File: config.mk
export PLATFORM = asap7
export DESIGN_NAME = sensor_request_latch
export DESIGN_NICKNAME = d
export VERILOG_FILES = /design/src/rtl/traffic_pkg.sv /design/src/rtl/sensor_debounce.sv /design/src/rtl/sensor_request_latch.sv
export SDC_FILE = /design/constraint.sdc
export NUM_CORES = 1
export LEC_CHECK = 0
export BUFFER_PORTS_ARGS = -buffer_cell BUFx3_ASAP7_75t_R
export CORE_MARGIN = 1.2
export CORE_UTILIZATION = 53
export CORNER = BC
export DETAILED_ROUTE_END_ITERATION = 6
export GPL_TIMING_DRIVEN = 0
export PLACE_DENSITY = 0.75
export SYNTH_ARGS = -nofsm -noshare
export SYNTH_HDL_FRONTEND = slang
export SYNTH_SLANG_ARGS = --single-unit
File: constraint.sdc
# times in ps, capacitances in fF
create_clock -name clk -period 268 [get_ports clk]
set_clock_uncertainty 5 [all_clocks]
set_input_delay 40.2 -clock clk [delete_from_list [all_inputs] [get_ports clk]]
set_output_delay 40.2 -clock clk [all_outputs]
set_load 2 [all_outputs]
File: src/rtl/traffic_pkg.sv
// Shared definitions for the intersection controller: light codes,
// sensor channel indices and the default sticky/level channel mask.
package traffic_pkg;

  localparam int NUM_SNS = 5;
  localparam int LIGHT_W = 5;

  // One-hot light codes, bit order {red, yellow, green, yellow_arrow, green_arrow}
  localparam logic [LIGHT_W-1:0] LIGHT_RED    = 5'b10000;
  localparam logic [LIGHT_W-1:0] LIGHT_YELLOW = 5'b01000;
  localparam logic [LIGHT_W-1:0] LIGHT_GREEN  = 5'b00100;
  localparam logic [LIGHT_W-1:0] LIGHT_YARROW = 5'b00010;
  localparam logic [LIGHT_W-1:0] LIGHT_GARROW = 5'b00001;

  // Sensor bit positions on raw_in / sensors
  localparam int SNS_LEFT_MAIN  = 0;
  localparam int SNS_LEFT_CROSS = 1;
  localparam int SNS_TRAF_CROSS = 2;
  localparam int SNS_WALK_MAIN  = 3;
  localparam int SNS_WALK_CROSS = 4;

  // 1 = sticky request, 0 = debounced level passed straight through
  localparam logic [NUM_SNS-1:0] LATCH_MASK_DEF = 5'b11011;

  typedef logic [LIGHT_W-1:0] light_t;
  typedef logic [NUM_SNS-1:0] sns_vec_t;

endpackage

File: src/rtl/sensor_debounce.sv
// One sensor channel: two-flop synchroniser, stable-count debouncer and a
// registered one-cycle pulse when the accepted level goes 0->1.
module sensor_debounce #(
  parameter int DEBOUNCE_CYCLES = 500000,
  parameter int CNT_W           = 20
) (
  input  logic clk,
  input  logic reset,
  input  logic i_raw,
  output logic o_db,
  output logic o_rise
);

  localparam logic [CNT_W-1:0] LAST_CNT = CNT_W'(DEBOUNCE_CYCLES - 1);

  logic             r_s1;
  logic             r_s2;
  logic             r_db;
  logic             r_rise;
  logic [CNT_W-1:0] r_cnt;

  // Synchronise the asynchronous switch into the clk domain
  always_ff @(posedge clk or posedge reset) begin
    if (reset) begin
      r_s1 <= 1'b0;
      r_s2 <= 1'b0;
    end else begin
      r_s1 <= i_raw;
      r_s2 <= r_s1;
    end
  end

  // Accept a new level only after it has disagreed with db for the full
  // window; any return to agreement restarts the count
  always_ff @(posedge clk or posedge reset) begin
    if (reset) begin
      r_db   <= 1'b0;
      r_cnt  <= '0;
      r_rise <= 1'b0;
    end else begin
      r_rise <= 1'b0;
      if (r_s2 == r_db) begin
        r_cnt <= '0;
      end else if (r_cnt == LAST_CNT) begin
        r_db   <= r_s2;
        r_cnt  <= '0;
        r_rise <= r_s2;
      end else begin
        r_cnt <= r_cnt + 1'b1;
      end
    end
  end

  assign o_db   = r_db;
  assign o_rise = r_rise;

endmodule

File: src/rtl/sensor_request_latch.sv
// Front end for the light sequencer: debounces the five sensor switches,
// latches presses into sticky requests and drops each request once the
// sequencer's lights show it has been served.
module sensor_request_latch
  import traffic_pkg::*;
#(
  parameter int                 DEBOUNCE_CYCLES = 500000,
  parameter int                 CNT_W           = 20,
  parameter logic [NUM_SNS-1:0] LATCH_MASK      = LATCH_MASK_DEF
) (
  input  logic               clk,
  input  logic               reset,
  input  logic [NUM_SNS-1:0] raw_in,
  input  logic [LIGHT_W-1:0] main_lights,
  input  logic [LIGHT_W-1:0] cross_lights,
  output logic [NUM_SNS-1:0] sensors,
  output logic               any_req
);

  sns_vec_t w_db;
  sns_vec_t w_rise;
  sns_vec_t w_serve;
  sns_vec_t w_sens_nxt;
  sns_vec_t r_sens;
  logic     r_any;

  for (genvar g = 0; g < NUM_SNS; g++) begin : g_ch
    sensor_debounce #(
      .DEBOUNCE_CYCLES (DEBOUNCE_CYCLES),
      .CNT_W           (CNT_W)
    ) u_db (
      .clk    (clk),
      .reset  (reset),
      .i_raw  (raw_in[g]),
      .o_db   (w_db[g]),
      .o_rise (w_rise[g])
    );
  end

  // Exact-code serve decode; any other or illegal light code serves nothing
  always_comb begin
    w_serve                 = '0;
    w_serve[SNS_LEFT_MAIN]  = (main_lights  == LIGHT_GARROW);
    w_serve[SNS_LEFT_CROSS] = (cross_lights == LIGHT_GARROW);
    w_serve[SNS_TRAF_CROSS] = (cross_lights == LIGHT_GREEN);
    w_serve[SNS_WALK_MAIN]  = (main_lights  == LIGHT_GREEN);
    w_serve[SNS_WALK_CROSS] = (cross_lights == LIGHT_GREEN);
  end

  // Next request vector: sticky channels set on rise with clear winning,
  // level channels simply follow the debounced level
  always_comb begin
    w_sens_nxt = r_sens;
    for (int i = 0; i < NUM_SNS; i++) begin
      if (LATCH_MASK[i]) begin
        if (w_serve[i])     w_sens_nxt[i] = 1'b0;
        else if (w_rise[i]) w_sens_nxt[i] = 1'b1;
      end else begin
        w_sens_nxt[i] = w_db[i];
      end
    end
  end

  // Register requests and their OR together so any_req never lags sensors
  always_ff @(posedge clk or posedge reset) begin
    if (reset) begin
      r_sens <= '0;
      r_any  <= 1'b0;
    end else begin
      r_sens <= w_sens_nxt;
      r_any  <= |w_sens_nxt;
    end
  end

  assign sensors = r_sens;
  assign any_req = r_any;

endmodule
==> results of run 1 <==
## cells in the mapped netlist, drive strengths merged (13+ instances only)
cell         n  share of area
DFFASRHQN  125           0.51
INV         72          0.034
AND3        58          0.055
OR3         44          0.042
OR4         41          0.045
OAI21       34          0.042
NAND2       33          0.031
BUF         22          0.020
AND2        21          0.020
OR2         17          0.016
XOR2        17          0.029
AND4        13          0.014
NOR2        13          0.012
NOR3        13          0.022
OA211       13          0.016
## state kept, by name (all words and copies together) (netlist names)
register          cells
g_ch.u_db.r_s2        5
g_ch.u_db.r_cnt     100
g_ch.u_db.o_rise      4
sensors               5
g_ch.u_db.o_db        5
any_req               1
g_ch.u_db.r_s1        5
## worst min path at each step
stage / from / to / slack (ps) / depth (start not counted)
detailed placement: g_ch[0].u_db.r_s1$_DFF_PP0_ / g_ch[0].u_db.r_s2$_DFF_PP0_ / 26 / 1
CTS: cross_lights[1] / sensors[1]$_DFF_PP0_ / 4 / 4
floorplan: raw_in[0] / g_ch[0].u_db.r_s1$_DFF_PP0_ / 25 / 0
global route: raw_in[3] / g_ch[3].u_db.r_s1$_DFF_PP0_ / 4 / 4
global placement: g_ch[4].u_db.r_s1$_DFF_PP0_ / g_ch[4].u_db.r_s2$_DFF_PP0_ / 26 / 1
finish: cross_lights[1] / sensors[1]$_DFF_PP0_ / 6 / 4
## per-stage QoR
step | area [sq um] | instances | hold slack, ps
2_1_floorplan | 99.1 | 724 | 25.2
6_report | 111 | 895 | 5.87
4_1_cts | 111 | 895 | 4.40
3_3_place_gp | 104 | 842 | 25.9
3_5_place_dp | 105 | 844 | 26.2
5_1_grt | 111 | 895 | 4.43
## cell type report
| cell class | count | area, sq um |
|---|---|---|
| Fill cell | 853 | 60.1 |
| Sequential cell | 125 | 47.4 |
| Multi-Input combinational cell | 380 | 41.2 |
| Tie cell | 125 | 5.47 |
| Clock buffer | 27 | 5.04 |
| Timing Repair Buffer | 45 | 4.10 |
| Inverter | 72 | 3.18 |
| Tap cell | 96 | 2.80 |
| Buffer | 22 | 1.90 |
| Clock inverter | 3 | 0.248 |
## kinds of logic (layout without fill, tap and decap cells)
| family | Yosys count | count (layout) | synth area share |
|---|---|---|---|
| and+or+nand+nor | 269 | 269 | 0.276 |
| DFF | 125 | 125 | 0.506 |
| buffers and inverters | 94 | 169 | 0.0538 |
| AOI/OAI and AO/OA | 92 | 92 | 0.131 |
| xor gates and xnor gates | 19 | 19 | 0.0325 |
| other | 1 | 125 | 0.000467 |
## where the power goes
group / switching [uW] / internal [uW] / total, uW / leakage [uW]
sequential: 14.7 / 432 / 447 / 0.0128
clock: 278 / 522 / 799 / 0.00489
combinational: 63.8 / 47.6 / 111 / 0.0326
total: 356 / 1000 / 1360 / 0.0503
## layout by cell type, fill, tap and decap left out, types with 8 or more instances in the layout
cell type and instances:
INVx1 71, OR2x2 17, OR3x1 41, BUFx10 16, OAI21x1 34, NAND2x1 33, AND3x1 54, NOR3x1 13
XOR2x2 17, AOI21x1 8, AO31x2 11, BUFx3 27, NOR2x1 13, OR5x1 10, DFFASRHQNx1 125, OA211x2 13
AO21x1 8, TIEHIx1 125, AND4x1 13, OR4x1 41, BUFx2 38, AND2x2 21
## routing by layer
metal  vias to the layer above  GRT usage  part of all wire
M4                          33     0.0233             0.074
M5                           0     0.0201             0.017
M2                        3545      0.183              0.37
M1                        2366          -                 -
M7                           -          0                 0
M6                           0          0                 0
M3                         315      0.174              0.54
## critical path: stages, from the launching register on
cell	delay, ps
DFFASRHQNx1	54
OR4x1	33
BUFx2	26
OR4x1	37
XOR2x2	28
AND2x2	14
==> metrics.md, run 1 <==
| Metric | Value |
|---|---|
| Clock-pin slew of the registers on the worst-case setup and hold paths | `11 ps` |
| Die height | `15.7 um` |
| Number of different library cells in the post-synthesis netlist | `30` |
| Synthesized flop and latch total | `125` |
| Pwr Density | `12,200 nW/um^2` |
| Critical register-to-register path startpoint | `g_ch[2].u_db.r_cnt[0]$_DFF_PP0_` |
| Iter 0 DRT Violations | `156` |
| Ys Warns | `1` |
| Detailed-route wire length | `1570 um` |
| Hold Path Class | `primary input to register` |
| Final setup violation count | `0` |
| Count of port buffers added during placement | `22` |
| Number of iterations in the first detailed-routing pass | `4` |
| Worst-Margin Slew | `83.2 ps` |
| Mean Syn Cell Area | `0.156 sq um` |
| Initial standard-cell utilization of the core | `0.546` |
| Routed length on M2 | `583 um` |
| Remaining design rule violation count | `0` |
| Post-DP HPWL | `1110 um` |
| Area of the placeable core | `171 sq um` |
| Max IR drop VDD | `4.17 mV` |
| GRT Residual Overflow | `0` |
| Width of the die | `15.7 um` |
| Critical-path maximum fanout | `10` |
| Slew margin rel. | `0.740` |
| Crit path kind | `register to register` |
| Period minus WS final | `214 ps` |
| Quantity of gates resized following cts | `0` |
| Setup repair after global routing missed its margin | `false` |
| Final Util | `0.649` |
| Data required time at the worst endpoint | `310 ps` |
| Endpoint arrival time on the critical path | `255 ps` |
| Number of H-tree levels | `4` |
| Worst R2R Setup Slack | `54 ps` |
| M4 WL | `117 um` |
| Post-route setup slack | `54.5 ps` |
| M3 Routed Length | `842 um` |
| Post-synth top flop | `DFFASRHQNx1` |
| Instance count of the mapped netlist | `600` |
| Clk root buf | `BUFx4` |
| Critical Path End | `g_ch[2].u_db.r_cnt[13]$_DFF_PP0_` |
| Register-to-Register Path Depth | `5` |
| Outcome | `complete, no violations` |
| Count of vias placed by the detailed router | `6,259` |
| Worst slack, placed | `58.2 ps` |
| Static Leak | `0.0503 uW` |
| CTS tree | `done` |
| Max Root-Sink Buffers | `2` |
| Worst reg2reg endpoint | `g_ch[2].u_db.r_cnt[13]$_DFF_PP0_` |
| Total count of max-transition violations in the final report | `0` |
| CTS Buf Count | `17` |
| Mapped Area | `93.7 sq um` |
| Vias in the first global route | `5,998` |
| Full die area | `246 sq um` |
| Critical path launch point | `g_ch[2].u_db.r_cnt[0]$_DFF_PP0_` |
| Share of flip-flops with an asynchronous set or reset | `1.00` |
| TritonCTS Sinks | `125` |
| Wirelength per Cell | `1.76 um` |
| Total Routing Usage GR | `0.0822` |
| Max Fclk | `4.68 GHz` |
| Post-layout total power | `1360 uW` |
| First-pass GRT wire length | `2710 um` |
| Ratio of cells with drive above 1 in the final layout | `0.249` |
| Worst-Skew Late Latency | `62 ps` |
| Rows | `48` |
| Total Neg Setup Slack | `0 ps` |
| Count of boundary I/O pins | `23` |
| Number of max-capacitance violations reported | `0` |
| Number of hold-repair buffers added at the cts stage | `21` |
| CP Launch Type | `register` |
| Portion of the clock cycle consumed by the worst path in the final layout | `0.797` |
| Signed area change from the synthesized netlist to the final layout | `18.8%` |
| Capturing element type of the critical path | `register` |
| Final hold violation count | `0` |
| Number of antenna-violating nets in the routed design | `0` |
| Sequential share of the synthesized area | `0.506` |
| Final RePlAce weighted congestion | `0.550` |
| Pin count of the biggest net entering global routing | `60` |
| Post-layout nets | `805` |
| Post-CTS setup-driven buffer insertion count | `0` |
| Via density | `6.99` |
| Antenna cells | `0` |
Power figures use the tool's default switching activity.
==> run 2: changes to the inputs <==
--- a/config.mk
+++ b/config.mk
@@ -11,7 +11,7 @@
 export CORNER = BC
 export DETAILED_ROUTE_END_ITERATION = 6
 export GPL_TIMING_DRIVEN = 0
-export PLACE_DENSITY = 0.75
+export PLACE_DENSITY = 0.72
 export SYNTH_ARGS = -nofsm -noshare
 export SYNTH_HDL_FRONTEND = slang
 export SYNTH_SLANG_ARGS = --single-unit
==> constraint.sdc (replaced) <==
# times in ps, capacitances in fF
create_clock -name clk -period 210 [get_ports clk]
set_clock_uncertainty 5 [all_clocks]
set_input_delay 31.5 -clock clk [delete_from_list [all_inputs] [get_ports clk]]
set_output_delay 31.5 -clock clk [all_outputs]
set_load 2 [all_outputs]
==> metrics.md, run 2 (same netlist as run 1, synthesis figures left out) <==
| Metric | Value |
|---|---|
| Hold Path Class | `primary input to register (unchanged)` |
| Total Neg Setup Slack | `0 ps (unchanged)` |
| Number of iterations in the first detailed-routing pass | `4 (unchanged)` |
| Detailed-route wire length | `1590 um (was 1570 um)` |
| Final hold violation count | `0 (unchanged)` |
| CTS tree | `done (unchanged)` |
| M2 Track Usage GR | `0.179 (was 0.183)` |
| Top delay family on crit path | `simple AND/OR/NAND/NOR gates (unchanged)` |
| M4 GRT Util | `0.0254 (was 0.0233)` |
| Bufs and invs on worst path | `1 (unchanged)` |
| Rows | `48 (unchanged)` |
| Number of antenna-violating nets in the routed design | `0 (unchanged)` |
| Max FFs per register | `100 (unchanged)` |
| First-pass GRT wire length | `2670 um (was 2710 um)` |
| Clk root buf | `BUFx4 (unchanged)` |
| Total Routing Usage GR | `0.0810 (was 0.0822)` |
| Reg area | `47.4 sq um (unchanged)` |
| Ratio of cells with drive above 1 in the final layout | `0.273 (was 0.249)` |
| Max Fclk | `4.82 GHz (was 4.68 GHz)` |
| GRT Residual Overflow | `0 (unchanged)` |
| Post-layout nets | `826 (was 805)` |
| CTS Buf Count | `17 (unchanged)` |
| Portion of the clock cycle consumed by the worst path in the final layout | `0.987 (was 0.797)` |
| GR peak layer | `M2 (unchanged)` |
| Iter 0 DRT Violations | `223 (was 156)` |
| Ordered list of cells on the worst path | `OR4x1, OR3x1, BUFx3, OR3x1, OA211x2 (was OR4x1, BUFx2, OR4x1, XOR2x2, AND2x2)` |
| Period minus WS final | `207 ps (was 214 ps)` |
| Setup repair after global routing missed its margin | `false (unchanged)` |
| Count of vias placed by the detailed router | `6,405 (was 6,259)` |
| Max IR drop VDD | `6.50 mV (was 4.17 mV)` |
| Number of non-filler instances in the completed layout | `918 (was 895)` |
| Count of boundary I/O pins | `23 (unchanged)` |
| Max Root-Sink Buffers | `2 (unchanged)` |
| Slew margin rel. | `0.704 (was 0.740)` |
| Post-DP HPWL | `1130 um (was 1110 um)` |
| Total count of max-transition violations in the final report | `0 (unchanged)` |
| Number of H-tree levels | `4 (unchanged)` |
| Die height | `15.7 um (unchanged)` |
| CP Launch Type | `register (unchanged)` |
| Outcome | `complete, no violations (unchanged)` |
| Area of the placeable core | `171 sq um (unchanged)` |
| Slowest stage cell on the critical path | `DFFASRHQNx1 (unchanged)` |
| Static Leak | `0.0522 uW (was 0.0503 uW)` |
| Number of max-capacitance violations reported | `0 (unchanged)` |
| Width of the die | `15.7 um (unchanged)` |
| Vias in the first global route | `5,994 (was 5,998)` |
| Worst-Margin Slew | `94.7 ps (was 83.2 ps)` |
| Signed area change from the synthesized netlist to the final layout | `20.7% (was 18.8%)` |
| Antenna cells | `0 (unchanged)` |
| Cells after DPL | `844 (unchanged)` |
| TritonCTS Sinks | `125 (unchanged)` |
| Crit path kind | `register to register (unchanged)` |
| Initial standard-cell utilization of the core | `0.546 (unchanged)` |
| Final RePlAce weighted congestion | `0.549 (was 0.550)` |
| Pwr Density | `15,400 nW/um^2 (was 12,200 nW/um^2)` |
| Footprint of the multi-input gates | `41.2 sq um (about the same)` |
| Pin count of the biggest net entering global routing | `51 (was 60)` |
| Top library cells by usage in the layout, fill and taps aside | `DFFASRHQNx1, TIEHIx1, INVx1, AND3x1, BUFx2 (was DFFASRHQNx1, TIEHIx1, INVx1, AND3x1)` |
| Final Util | `0.659 (was 0.649)` |
| CP peak stage delay | `54 ps (about the same)` |
| Capturing element type of the critical path | `register (unchanged)` |
| Final setup violation count | `0 (unchanged)` |
| Via density | `6.98 (was 6.99)` |
| Wirelength per Cell | `1.73 um (was 1.76 um)` |
| Most flops, register | `g_ch.u_db.r_cnt (unchanged)` |
| Critical-path maximum fanout | `10 (unchanged)` |
| Number of filler instances in the final layout | `871 (was 853)` |
| Remaining design rule violation count | `0 (unchanged)` |
| Data required time at the worst endpoint | `259 ps (was 310 ps)` |
| Full die area | `246 sq um (unchanged)` |
| Endpoint arrival time on the critical path | `256 ps (was 255 ps)` |
| Clock-pin slew of the registers on the worst-case setup and hold paths | `11 ps (about the same)` |
| Count of port buffers added during placement | `22 (unchanged)` |
| M3 global-route usage | `0.171 (was 0.174)` |
| Most repeated library cell on the critical path | `OR3x1 (was OR4x1)` |
| Worst-Skew Late Latency | `61 ps (was 62 ps)` |
==> run 2: changes by cell type in the layout (fill, tap and decap cells not counted), sizes merged <==
cell,before,now
BUF,94,112
INV,75,80
==> run 2: where the power goes <==
group | internal, uW | leakage (uW) | switching, uW
registers | 552 | 0.0128 | 17.1
clock network | 639 | 0.00486 | 377
logic | 71.9 | 0.0345 | 86.9
==> run 2: worst reg2reg max path, delay by kind of cell (launching register included) <==
kind	cells	stage delay (ps)
AOI/OAI and AO/OA	1	25
buffers and inverters	1	20
DFF	1	54
and+or+nand+nor	3	97
==> run 2: metal layers <==
| metal | part of all wire | routed length, um | vias to the layer above |
|---|---|---|---|
| M7 | 0 | 0 | - |
| M6 | 0 | 0 | 0 |
| M5 | 0.014 | 23 | 0 |
| M4 | 0.074 | 117 | 32 |
| M3 | 0.53 | 846 | 292 |
| M2 | 0.38 | 600 | 3671 |
| M1 | - | - | 2410 |
==> run 2: final cells by class <==
class,instances,area share
Tap cell,96,0.0248
Clock inverter,8,0.00542
Multi-Input combinational cell,380,0.365
Buffer,22,0.0169
Inverter,72,0.0281
Tie cell,125,0.0484
Timing Repair Buffer,66,0.0512
Sequential cell,125,0.419
Clock buffer,24,0.0414
==> run 2: repair_timing <==
action                                  in CTS  in global routing
resized for setup                            0                  3
setup buffers                                2                  9
hold endpoints to repair                    43                  0
hold buffers                                31                  0
endpoints found under the setup margin       2                  6
==> run 2: path summary, 6_finish.rpt <==
kind / startpoint / to / slack (ps) / depth (start not counted)
min: main_lights[1] / sensors[0]$_DFF_PP0_ / 3 / 4
max: g_ch[3].u_db.r_cnt[5]$_DFF_PP0_ / g_ch[3].u_db.r_cnt[17]$_DFF_PP0_ / 3 / 5
max in group asynchronous: reset / g_ch[2].u_db.r_cnt[8]$_DFF_PP0_ / 121 / 5
min in group asynchronous: reset / g_ch[4].u_db.r_cnt[8]$_DFF_PP0_ / 6 / 4
min reg2reg: g_ch[4].u_db.r_s1$_DFF_PP0_ / g_ch[4].u_db.r_s2$_DFF_PP0_ / 26 / 1
max reg2reg: g_ch[3].u_db.r_cnt[5]$_DFF_PP0_ / g_ch[3].u_db.r_cnt[17]$_DFF_PP0_ / 3 / 5
==> run 2: per-stage QoR <==
stage / total power, uW / setup WS (ps) / instance area, sq um / hold slack (ps)
6_report: 1740 / 2.63 / 113 / 3.22
5_1_grt: 1790 / 0.171 / 113 / 2.02
4_1_cts: 1750 / 0.670 / 112 / 1.29
3_5_place_dp: 716 / 1.41 / 105 / 26.3
3_3_place_gp: 709 / 2.87 / 104 / 26.6
2_1_floorplan: 676 / 10.9 / 99.1 / 16.5
